## src/rtl/audio_tone_gen.sv

```systemverilog
// Multi-channel HDMI audio test-tone source: a fractional-N sample strobe drives
// per-channel phase accumulators feeding a one-entry valid/ready output register.
module audio_tone_gen #(
  parameter int CLK_HZ    = 25_200_000,
  parameter int SAMPLE_HZ = 48_000,
  parameter int BIT_WIDTH = 16,
  parameter int CHANNELS  = 2,
  parameter int ACC_WIDTH = 32
) (
  input  logic                          clk_pixel,
  input  logic                          reset_n,
  input  logic                          enable,
  input  logic [3*CHANNELS-1:0]         mode,
  input  logic [BIT_WIDTH*CHANNELS-1:0] step,
  output logic [BIT_WIDTH*CHANNELS-1:0] sample_word,
  output logic                          sample_valid,
  input  logic                          sample_ready,
  output logic [7:0]                    overrun_count
);

  localparam int W = BIT_WIDTH;
  localparam logic [ACC_WIDTH-1:0] SAMPLE_INC = ACC_WIDTH'(SAMPLE_HZ);
  localparam logic [ACC_WIDTH-1:0] CLK_LIM    = ACC_WIDTH'(CLK_HZ);
  localparam logic [W-1:0] HALF   = {1'b1, {(W-1){1'b0}}};
  localparam logic [W-1:0] SQ_POS = {1'b0, {(W-1){1'b1}}};
  localparam logic [W-1:0] SQ_NEG = {1'b1, {(W-2){1'b0}}, 1'b1};

  logic [ACC_WIDTH-1:0]  acc;
  logic [ACC_WIDTH-1:0]  acc_sum;
  logic                  tick;
  logic [W-1:0]          phase  [CHANNELS];
  logic [W-1:0]          p_next [CHANNELS];
  logic [W-2:0]          tri_mag;
  logic [W*CHANNELS-1:0] wave_word;

  // acc always stays below CLK_HZ, so acc_sum cannot overflow ACC_WIDTH.
  assign acc_sum = acc + SAMPLE_INC;
  assign tick    = enable && (acc_sum >= CLK_LIM);

  always_comb begin
    wave_word = '0;
    tri_mag   = '0;
    for (int c = 0; c < CHANNELS; c++) begin
      p_next[c] = phase[c] + step[c*W +: W];
      tri_mag   = p_next[c][W-1] ? ~p_next[c][W-2:0] : p_next[c][W-2:0];
      case (mode[3*c +: 3])
        3'd1:    wave_word[c*W +: W] = p_next[c];
        3'd2:    wave_word[c*W +: W] = -p_next[c];
        3'd3:    wave_word[c*W +: W] = p_next[c][W-1] ? SQ_NEG : SQ_POS;
        3'd4:    wave_word[c*W +: W] = {tri_mag, 1'b0} ^ HALF;
        default: wave_word[c*W +: W] = '0;
      endcase
    end
  end

  // Handshake: a sample moves to the consumer on any cycle where sample_valid and
  // sample_ready are both high; a new sample replaces an unconsumed one (overrun).
  always_ff @(posedge clk_pixel) begin
    if (!reset_n) begin
      acc           <= '0;
      sample_word   <= '0;
      sample_valid  <= 1'b0;
      overrun_count <= '0;
      for (int c = 0; c < CHANNELS; c++) phase[c] <= '0;
    end else begin
      if (enable) acc <= tick ? (acc_sum - CLK_LIM) : acc_sum;
      if (tick) begin
        for (int c = 0; c < CHANNELS; c++) phase[c] <= p_next[c];
        sample_word  <= wave_word;
        sample_valid <= 1'b1;
        if (sample_valid && !sample_ready && overrun_count != 8'hFF)
          overrun_count <= overrun_count + 8'd1;
      end else if (sample_valid && sample_ready) begin
        sample_valid <= 1'b0;
      end
    end
  end

endmodule

```

## config.mk

```make
export PLATFORM = ihp-sg13g2
export DESIGN_NAME = audio_tone_gen
export DESIGN_NICKNAME = d
export VERILOG_FILES = /design/src/rtl/audio_tone_gen.sv
export SDC_FILE = /design/constraint.sdc
export NUM_CORES = 1
export LEC_CHECK = 0
export BUFFER_PORTS_ARGS = -buffer_cell sg13g2_buf_2
export CAP_MARGIN = 25
export CORE_AREA = 24 24 203 206
export DETAILED_ROUTE_END_ITERATION = 6
export DIE_AREA = 0 0 227 230
export PLACE_DENSITY = 0.6
export SLEW_MARGIN = 20
export SYNTH_ARGS = -nofsm -noshare
export SYNTH_HDL_FRONTEND = slang
export SYNTH_SLANG_ARGS = --single-unit
```

## constraint.sdc

```tcl
create_clock -name clk_pixel -period 4.1 [get_ports clk_pixel]
set_input_delay 0.82 -clock clk_pixel [delete_from_list [all_inputs] [get_ports clk_pixel]]
set_output_delay 0.82 -clock clk_pixel [all_outputs]
set_load 0.02 [all_outputs]
```

==> results of run 1 <==
worst register-to-register path, stage by stage, from the launching register on:
cell and delay [ps]:
dfrbpq_1 240, a21o_1 160, a221oi_1 280, nor2b_2 110, o21ai_1 130, a22oi_1 250, o21ai_1 270, o21ai_1 100
a221oi_1 170, xnor2_1 330, o21ai_1 280, buf_1 200, a221oi_1 130, a21oi_1 90
registers in the layout (all words and copies together) (netlist names):
signal,cells
overrun_count,8
phase,32
sample_valid,1
acc,25
sample_word,32
worst paths after layout:
path,cells after the start,slack (ps),end
min,2,300,overrun_count[7]
max,14,900,sample_word[26]
max reg2reg,13,1240,sample_word[26]
min reg2reg,2,300,overrun_count[7]
report_power, final:
part           total [W]  switching, W  internal, W
clock           0.000911      0.000315     0.000595
sequential       0.00190      0.000170      0.00173
combinational    0.00209       0.00125     0.000836
cells in the final DEF (no fill, tap or decap), types with 12 or more instances in the layout:
cell,synthesis,routed
xor2_1,42,42
dfrbpq_1,98,98
tiehi,1,98
buf_1,68,49
o21ai_1,97,97
nor3_1,39,39
nand2_1,89,89
inv_1,30,44
and2_1,41,41
nand3_1,28,28
a221oi_1,24,24
buf_2,14,82
a22oi_1,14,14
buf_16,1,16
nor2b_1,12,12
or2_1,14,14
a21o_1,17,17
nor2_1,145,145
nand2b_1,22,22
a21oi_1,115,115
nor4_1,13,13
xnor2_1,83,83
layout make-up:
class | instances | area share
Multi-Input combinational cell | 839 | 0.523
Inverter | 30 | 0.0103
Timing Repair Buffer | 131 | 0.0691
Clock inverter | 14 | 0.00479
Tie cell | 98 | 0.0447
Clock buffer | 17 | 0.0471
Sequential cell | 98 | 0.302
cells in the mapped netlist (2+ instances only):
cell,instances,share of area
a21o_1,17,0.015
a21oi_1,115,0.074
a21oi_2,2,0.0021
a221oi_1,24,0.025
a22oi_1,14,0.011
and2_1,41,0.026
and3_1,7,0.0063
and4_1,3,0.0031
buf_1,68,0.035
buf_2,14,0.0090
buf_4,6,0.0062
buf_8,3,0.0050
dfrbpq_1,98,0.34
inv_1,30,0.012
mux2_1,9,0.012
nand2_1,89,0.046
nand2b_1,22,0.014
nand3_1,28,0.018
nand3b_1,7,0.0063
nand4_1,4,0.0031
nor2_1,145,0.075
nor2b_1,12,0.0077
nor3_1,39,0.025
nor4_1,13,0.010
o21ai_1,97,0.062
or2_1,14,0.0090
or3_1,7,0.0063
or4_1,3,0.0031
xnor2_1,83,0.085
xor2_1,42,0.043
stage by stage:
| stage | util | power, W | std cells | cell area [µm²] |
|---|---|---|---|---|
| 2_1_floorplan | - | 0.00359 | 1157 | 14800 |
| 3_3_place_gp | 0.476 | 0.00398 | 1196 | 15100 |
| 3_5_place_dp | 0.476 | 0.00400 | 1196 | 15100 |
| 4_1_cts | 0.502 | 0.00493 | 1227 | 15900 |
| 5_1_grt | 0.502 | 0.00525 | 1227 | 15900 |
| 6_report | 0.502 | 0.00490 | 1227 | 15900 |
metal layers:
layer / up-vias / wire, µm / part of all wire
Metal1: 3875 / - / -
Metal4: 4 / 401 / 0.015
Metal5: - / 7 / 0.00025
Metal3: 69 / 13400 / 0.48
Metal2: 3158 / 13800 / 0.50
cells by family (layout without fill, tap and decap cells):
logic type             count (synthesis)  after routing  share of synthesized area
buffers and inverters                122            192                     0.0699
other                                  1             98                   0.000514
XOR/XNOR                             125            125                      0.129
multiplexers                           9              9                     0.0116
AND/OR/NAND/NOR                      436            436                      0.260
flip-flops                            98             98                      0.340
AO/OA/AOI/OAI                        269            269                      0.189
==> metrics.yaml, run 1 <==
die:
  dieArea_um2: 52200
  fp.dieH_um: 230
  die_x_um: 227
  start_util: 0.445
  rows: 47
  top_level_ports: 83
  num_tap_cells: 0
  coreArea_um2: 31700
place:
  dp_hpwl_mm: 22.0
  place_worst_setup_slack_ps: 610
  port-buffer-count: 82
  gp_congestion: 0.501
route:
  first_iter_violations: 275
  dr.pass1.iters: 4
  drt_wl_total_mm: 27.6
  num_vias: 7106
  post_drt_via_cell_ratio: 5.79
  antenna_left: 0
  wire_per_inst_um: 22.5
  drc: 0
clock_tree:
  root_buffer: "buf_8"
  insertion_delay_ps: 310
  cts_buffer_depth: 2
  cts_tree: "done"
  cts.sinks: 98
  ctsHtreeMaxLevel: 4
  post-cts-setup-buffers: 0
  ctsResizeCount: 0
  cts_made_buffers: 17
  path_clk_slew_ps: 30
  ctsHoldBuffers: 0
finish:
  diodes: 0
  multi_input_area_um2: 8320
  area_delta_synth_final_pct: 12.8
  fill_cells: 1981
  layout.area.seq_um2: 4800
  drive_above_1_share: 0.0839
  fin_nets: 1257
global_route:
  metal3_usage: 0.123
  grt-ovfl-total: 0
  grt_max_degree: 17
  antenna_found_initial: 0
  metal2_usage: 0.167
  grt_pass1_vias: 7153
  grt_pass1_wl_mm: 43.8
  metal4_usage: 0
  grt.busiest_layer: "Metal2"
  grt_use_total: 0.0712
setup_path:
  cp_slowest_cell: "xnor2_1"
  crit_buf_inv: 2
  max_stage_delay_ps: 330
  path_common_cell: "o21ai_1"
  crit_type: "in2reg"
  cp_top_family: "compound AO/OA/AOI/OAI gates"
  path_cells: "buf_2, a21o_1, a221oi_1, nor2b_2, o21ai_1, a22oi_1, o21ai_1, o21ai_1, a221oi_1, xnor2_1, o21ai_1, buf_1, a221oi_1, a21oi_1"
  critPathRequiredTime_ps: 4280
  r2r_start: "phase[0][16]"
  start_kind: "input port"
  startpoint: "step[16]"
  crit_fanout: 8
  crit_path_end_kind: "flop"
  worstPathArrival_ps: 3380
synth:
  syn-cell-area_um2: 14100
  syn_avg_cell_area_um2: 13.3
  syn_inst: 1060
  ys_seq_area_frac: 0.340
  yosysUniqueCellTypes: 34
  ys_ff_latch: 98
  synth_ff_type: "dfrbpq_1"
  yosys_warnings: 1
run:
  maxCapViolations: 0
sta:
  slew_headroom: 0.753
  tightestPinTransition_ps: 620
  holdWs_ps: 297
  final.setup.tns_ps: 0
  hold_viol: 0
  fmax_mhz: 312
  finClkSkew_ps: 7.30
  finalSetupViolations: 0
  slew_viol_final: 0
  period_minus_slack_ps: 3200
  drv_fanout: 1
  worst_slack_ps: 898
  rsz0062_at_grt: "false"
  period_share: 0.781
worst_hold_path:
  hp-class: "reg2reg"
  min_from: "overrun_count[7]"
pwr:
  power.leakage_nw: 1040
  power_density_nw_per_um2: 307
  ir_drop_uv: 3520
outcome:
  status: "complete, but fails checks"
  violations: "fanout limit"
No activity file was read; power rests on OpenSTA's default activity.
==> run 2: changes to the inputs <==
==> constraint.sdc (replaced) <==
create_clock -name clk_pixel -period 3.15 [get_ports clk_pixel]
set_input_delay 0.63 -clock clk_pixel [delete_from_list [all_inputs] [get_ports clk_pixel]]
set_output_delay 0.63 -clock clk_pixel [all_outputs]
set_load 0.02 [all_outputs]
==> metrics.yaml, run 2 (synthesized netlist as in run 1, its figures left out) <==
outcome:
  status: "complete, but fails checks"
  violations: "fanout limit"
sta:
  period_share: 0.855
  tightestPinTransition_ps: 502  # -118 ps
  hold_viol: 0  # unchanged
  drv_fanout: 1  # unchanged
  slew_viol_final: 0  # unchanged
  rsz0062_at_grt: "false"
  worst_slack_ps: 458  # -440 ps
  slew_headroom: 0.800  # +0.0471
  period_minus_slack_ps: 2690
  holdWs_ps: 301  # +3.80 ps
  finClkSkew_ps: 8.10  # +0.796 ps
  fmax_mhz: 371
  finalSetupViolations: 0  # unchanged
  final.setup.tns_ps: 0  # unchanged
global_route:
  antenna_found_initial: 0  # unchanged
  grt_pass1_vias: 7393  # +3.4%
  grt-ovfl-total: 0  # unchanged
  grt_pass1_wl_mm: 45.0  # +2.6%
  grt_max_degree: 17  # unchanged
  grt_use_total: 0.0732  # +0.00196
setup_path:
  start_kind: "input port"
  max_stage_delay_ps: 280  # -50 ps
  crit_path_end_kind: "flop"
  crit_buf_inv: 2  # unchanged
  crit_fanout: 8  # unchanged
  path_cells: "buf_2, a21o_1, a221oi_1, nor2b_2, o21ai_1, a22oi_1, o21ai_1, o21ai_1, a221oi_1, xnor2_1, buf_1, xor2_1, a21oi_1, a21oi_1"
  crit_type: "in2reg"
  path_common_cell: "o21ai_1"
  cp_slowest_cell: "a221oi_1"
  critPathRequiredTime_ps: 3330  # -950 ps
  cp_top_family: "compound AO/OA/AOI/OAI gates"
  worstPathArrival_ps: 2870  # -510 ps
finish:
  layout_common_cells: "145 x nor2_1, 115 x a21oi_1, 98 x dfrbpq_1, 98 x tiehi, 97 x o21ai_1"
  drive_above_1_share: 0.0860  # +0.00207
  final_common_cell: "nor2_1"
  reg_top3: "phase (32), sample_word (32), acc (25)"
  fin_util: 0.506  # +0.00412
  area_delta_synth_final_pct: 13.7
  fin_nets: 1274  # +1.4%
  diodes: 0  # unchanged
route:
  metal4WireLength_um: 270  # -33%
  dr.pass1.iters: 4  # unchanged
  num_vias: 7245  # +2.0%
  first_iter_violations: 346  # +26%
  wl_metal2_mm: 14.5  # +4.7%
  antenna_left: 0  # unchanged
  route.metal3.wl_mm: 13.7  # +2.4%
  post_drt_via_cell_ratio: 5.82  # +0.56%
  drt_wl_total_mm: 28.5  # +3.0%
  wire_per_inst_um: 22.9  # +1.6%
  drc: 0  # unchanged
die:
  num_tap_cells: 0  # unchanged
  fp.dieH_um: 230  # unchanged
  die_x_um: 227  # unchanged
  rows: 47  # unchanged
  coreArea_um2: 31700  # unchanged
  dieArea_um2: 52200  # unchanged
  start_util: 0.445  # unchanged
  top_level_ports: 83  # unchanged
place:
  port-buffer-count: 82  # unchanged
  gp_congestion: 0.499  # -0.34%
  dp_hpwl_mm: 22.6  # +3.0%
  place_worst_setup_slack_ps: 152  # -458 ps
clock_tree:
  cts_made_buffers: 17  # unchanged
  post-cts-setup-buffers: 0  # unchanged
  cts.sinks: 98  # unchanged
  path_clk_slew_ps: 30  # about the same
  root_buffer: "buf_8"
  cts_buffer_depth: 2  # unchanged
  cts_tree: "done"
  insertion_delay_ps: 300  # about the same
  ctsHtreeMaxLevel: 4  # unchanged
  ctsHoldBuffers: 0  # unchanged
  ctsResizeCount: 0  # unchanged
run:
  maxCapViolations: 0  # unchanged
pwr:
  power_density_nw_per_um2: 402  # +31%
  ir_drop_uv: 5710  # +62%
  power.leakage_nw: 1040  # about the same
worst_hold_path:
  hp-class: "reg2reg"
-- run 2: per-layer routing --
metal,global-route usage,share of wire,vias up
Metal5,0,0.000035,-
Metal4,0,0.0095,2
Metal3,0.126,0.48,68
Metal2,0.172,0.51,3263
Metal1,-,-,3912
-- run 2: cell type report --
| type | count | area, µm² |
|---|---|---|
| clock buffers | 17 | 749 |
| clock inverters | 14 | 76.2 |
| fillers | 1956 | 15700 |
| inverters | 30 | 163 |
| multi-input cells | 839 | 8320 |
| flip-flops and latches | 98 | 4800 |
| tie cells | 98 | 711 |
| repair buffers | 148 | 1230 |
-- run 2: path summary, 6_finish.rpt --
check,startpoint,end,slack [ps],cells past startpoint
max,step[16],sample_word[27],460,14
min,overrun_count[7],overrun_count[7],300,2
max reg2reg,phase[0][16],sample_word[27],610,13
min reg2reg,overrun_count[7],overrun_count[7],300,2
-- run 2: metrics by stage --
stage | cell area [µm²] | std cells | power (W)
finish | 16100 | 1244 | 0.00645
global route | 16100 | 1244 | 0.00691
CTS | 16100 | 1244 | 0.00649
detailed placement | 15200 | 1213 | 0.00528
global placement | 15200 | 1213 | 0.00525
floorplan | 14800 | 1157 | 0.00467
-- run 2: worst min-delay path, cell delays in order (launching register included) --
cell	delay (ps)
dfrbpq_1	190
a21oi_1	50
nor2_1	30
-- run 2: report_power, final --
group	internal [W]	total [W]	switching, W
Sequential	0.00225	0.00247	0.000222
Clock	0.000774	0.00117	0.000400
Combinational	0.00112	0.00281	0.00168
==> run 3: changes to the inputs <==
--- a/config.mk
+++ b/config.mk
@@ -10,7 +10,9 @@
 export CORE_AREA = 24 24 203 206
 export DETAILED_ROUTE_END_ITERATION = 6
 export DIE_AREA = 0 0 227 230
+export HOLD_SLACK_MARGIN = 0.06
 export PLACE_DENSITY = 0.6
+export RECOVER_POWER = 50
 export SLEW_MARGIN = 20
 export SYNTH_ARGS = -nofsm -noshare
 export SYNTH_HDL_FRONTEND = slang
==> metrics.yaml, run 3 (synthesized netlist as in run 1, its figures left out) <==
route:
  route.metal3.wl_mm: 13.7  # -0.32%
  metal4WireLength_um: 407  # +51%
  drc: 0  # unchanged
  wire_per_inst_um: 22.8  # -0.28%
  drt_wl_total_mm: 28.4  # -0.28%
  num_vias: 7255  # +0.14%
  antenna_left: 0  # unchanged
  dr.pass1.iters: 5  # +1
  wl_metal2_mm: 14.3  # -1.2%
  first_iter_violations: 352  # +1.7%
  post_drt_via_cell_ratio: 5.83  # +0.14%
finish:
  final_cell_count_no_fill: 1244  # unchanged
  layout_common_cells: "145 x nor2_1, 116 x a21oi_1, 104 x buf_1"
  reg_top3: "phase (32), sample_word (32), acc (25)"
  fin_nets: 1274  # unchanged
  drive_above_1_share: 0.0514  # -0.0346
  area_delta_synth_final_pct: 13.1
  diodes: 0  # unchanged
  final_common_cell: "nor2_1"
clock_tree:
  path_clk_slew_ps: 30  # about the same
  ctsResizeCount: 0  # unchanged
  insertion_delay_ps: 300  # about the same
  post-cts-setup-buffers: 0  # unchanged
  cts_made_buffers: 17  # unchanged
  cts.sinks: 98  # unchanged
  root_buffer: "buf_8"
  ctsHoldBuffers: 0  # unchanged
  ctsHtreeMaxLevel: 4  # unchanged
  cts_tree: "done"
  cts_buffer_depth: 2  # unchanged
place:
  gp_congestion: 0.499  # unchanged
  dp_hpwl_mm: 22.6  # unchanged
  dp_cells: 1213  # unchanged
  port-buffer-count: 82  # unchanged
global_route:
  antenna_found_initial: 0  # unchanged
  grt_pass1_vias: 7393  # unchanged
  grt_use_total: 0.0732  # unchanged
  grt_max_degree: 17  # unchanged
  grt_pass1_wl_mm: 45.0  # unchanged
  grt-ovfl-total: 0  # unchanged
setup_path:
  start_kind: "input port"
  crit_path_end_kind: "flop"
  crit_fanout: 8  # unchanged
  critPathRequiredTime_ps: 3330  # about the same
  worstPathArrival_ps: 2890  # +20 ps
  crit_type: "in2reg"
run:
  maxCapViolations: 0  # unchanged
sta:
  final.setup.tns_ps: 0  # unchanged
  slew_viol_final: 0  # unchanged
  drv_fanout: 1  # unchanged
  tightestPinTransition_ps: 491  # -10.3 ps
  hold_viol: 0  # unchanged
  rsz0062_at_grt: "false"
  finalSetupViolations: 0  # unchanged
  finClkSkew_ps: 7.82  # -0.281 ps
  period_share: 0.859  # +0.00465
  slew_headroom: 0.804  # +0.00412
  period_minus_slack_ps: 2710  # +14.7 ps
  fmax_mhz: 369  # -0.54%
outcome:
  violations: "fanout limit"
  status: "complete, but fails checks"
die:
  fp.dieH_um: 230  # unchanged
  num_tap_cells: 0  # unchanged
  top_level_ports: 83  # unchanged
  start_util: 0.445  # unchanged
  die_x_um: 227  # unchanged
  dieArea_um2: 52200  # unchanged
  coreArea_um2: 31700  # unchanged
  rows: 47  # unchanged
pwr:
  ir_drop_uv: 5660  # -0.99%
  finalPower_w: 0.00640  # -0.77%
  power.leakage_nw: 1040  # about the same
  power_density_nw_per_um2: 401  # -0.27%
worst_hold_path:
  hp-class: "reg2reg"
==> run 3: changes by cell type in the layout (fill, tap and decap cells not counted) <==
| cell | delta |
|---|---|
| a21oi_2 | -1 |
| buf_2 | -42 |
| buf_1 | +42 |
| a21oi_1 | +1 |
==> run 3: power breakdown <==
group / switching [W] / internal (W) / total [W]
Sequential: 0.000217 / 0.00225 / 0.00247
Combinational: 0.00167 / 0.00109 / 0.00276
Clock: 0.000400 / 0.000774 / 0.00117
==> run 3: final cells by class <==
cell class	instances	area (µm²)
Timing Repair Buffer	148	1150
Sequential cell	98	4800
Tie cell	98	711
Fill cell	1972	15800
Multi-Input combinational cell	839	8320
Clock inverter	14	76.2
Clock buffer	17	749
Inverter	30	163
==> run 3: worst max-delay path: stages <==
cell and delay [ps]:
buf_2 90, a21o_1 120, a221oi_1 290, nor2b_2 110, o21ai_1 130, a22oi_1 160
o21ai_1 240, o21ai_1 100, a221oi_1 170, xnor2_1 240, buf_1 260, xor2_1 170
a21oi_1 90, a21oi_1 80
==> run 3: per-layer routing <==
metal,global-route usage,share of wire
Metal5,0,0
Metal4,0,0.014
Metal3,0.126,0.48
Metal2,0.172,0.50
==> run 3: worst paths after layout <==
check / depth (start not counted) / slack, ps / from / to
worst max-delay path: 14 / 440 / step[16] / sample_word[27]
worst min-delay path: 2 / 300 / overrun_count[7] / overrun_count[7]
worst max register to register: 13 / 600 / phase[0][16] / sample_word[27]
worst min register to register: 2 / 300 / overrun_count[7] / overrun_count[7]
==> run 3: per-stage QoR <==
stage,setup slack (ps),util,hold slack [ps],instance area [µm²]
finish,443,0.503,299,16000
global route,220,0.503,320,16000
CTS,454,0.506,299,16100
detailed placement,152,0.480,290,15200
global placement,177,0.480,291,15200
floorplan,590,-,279,14800
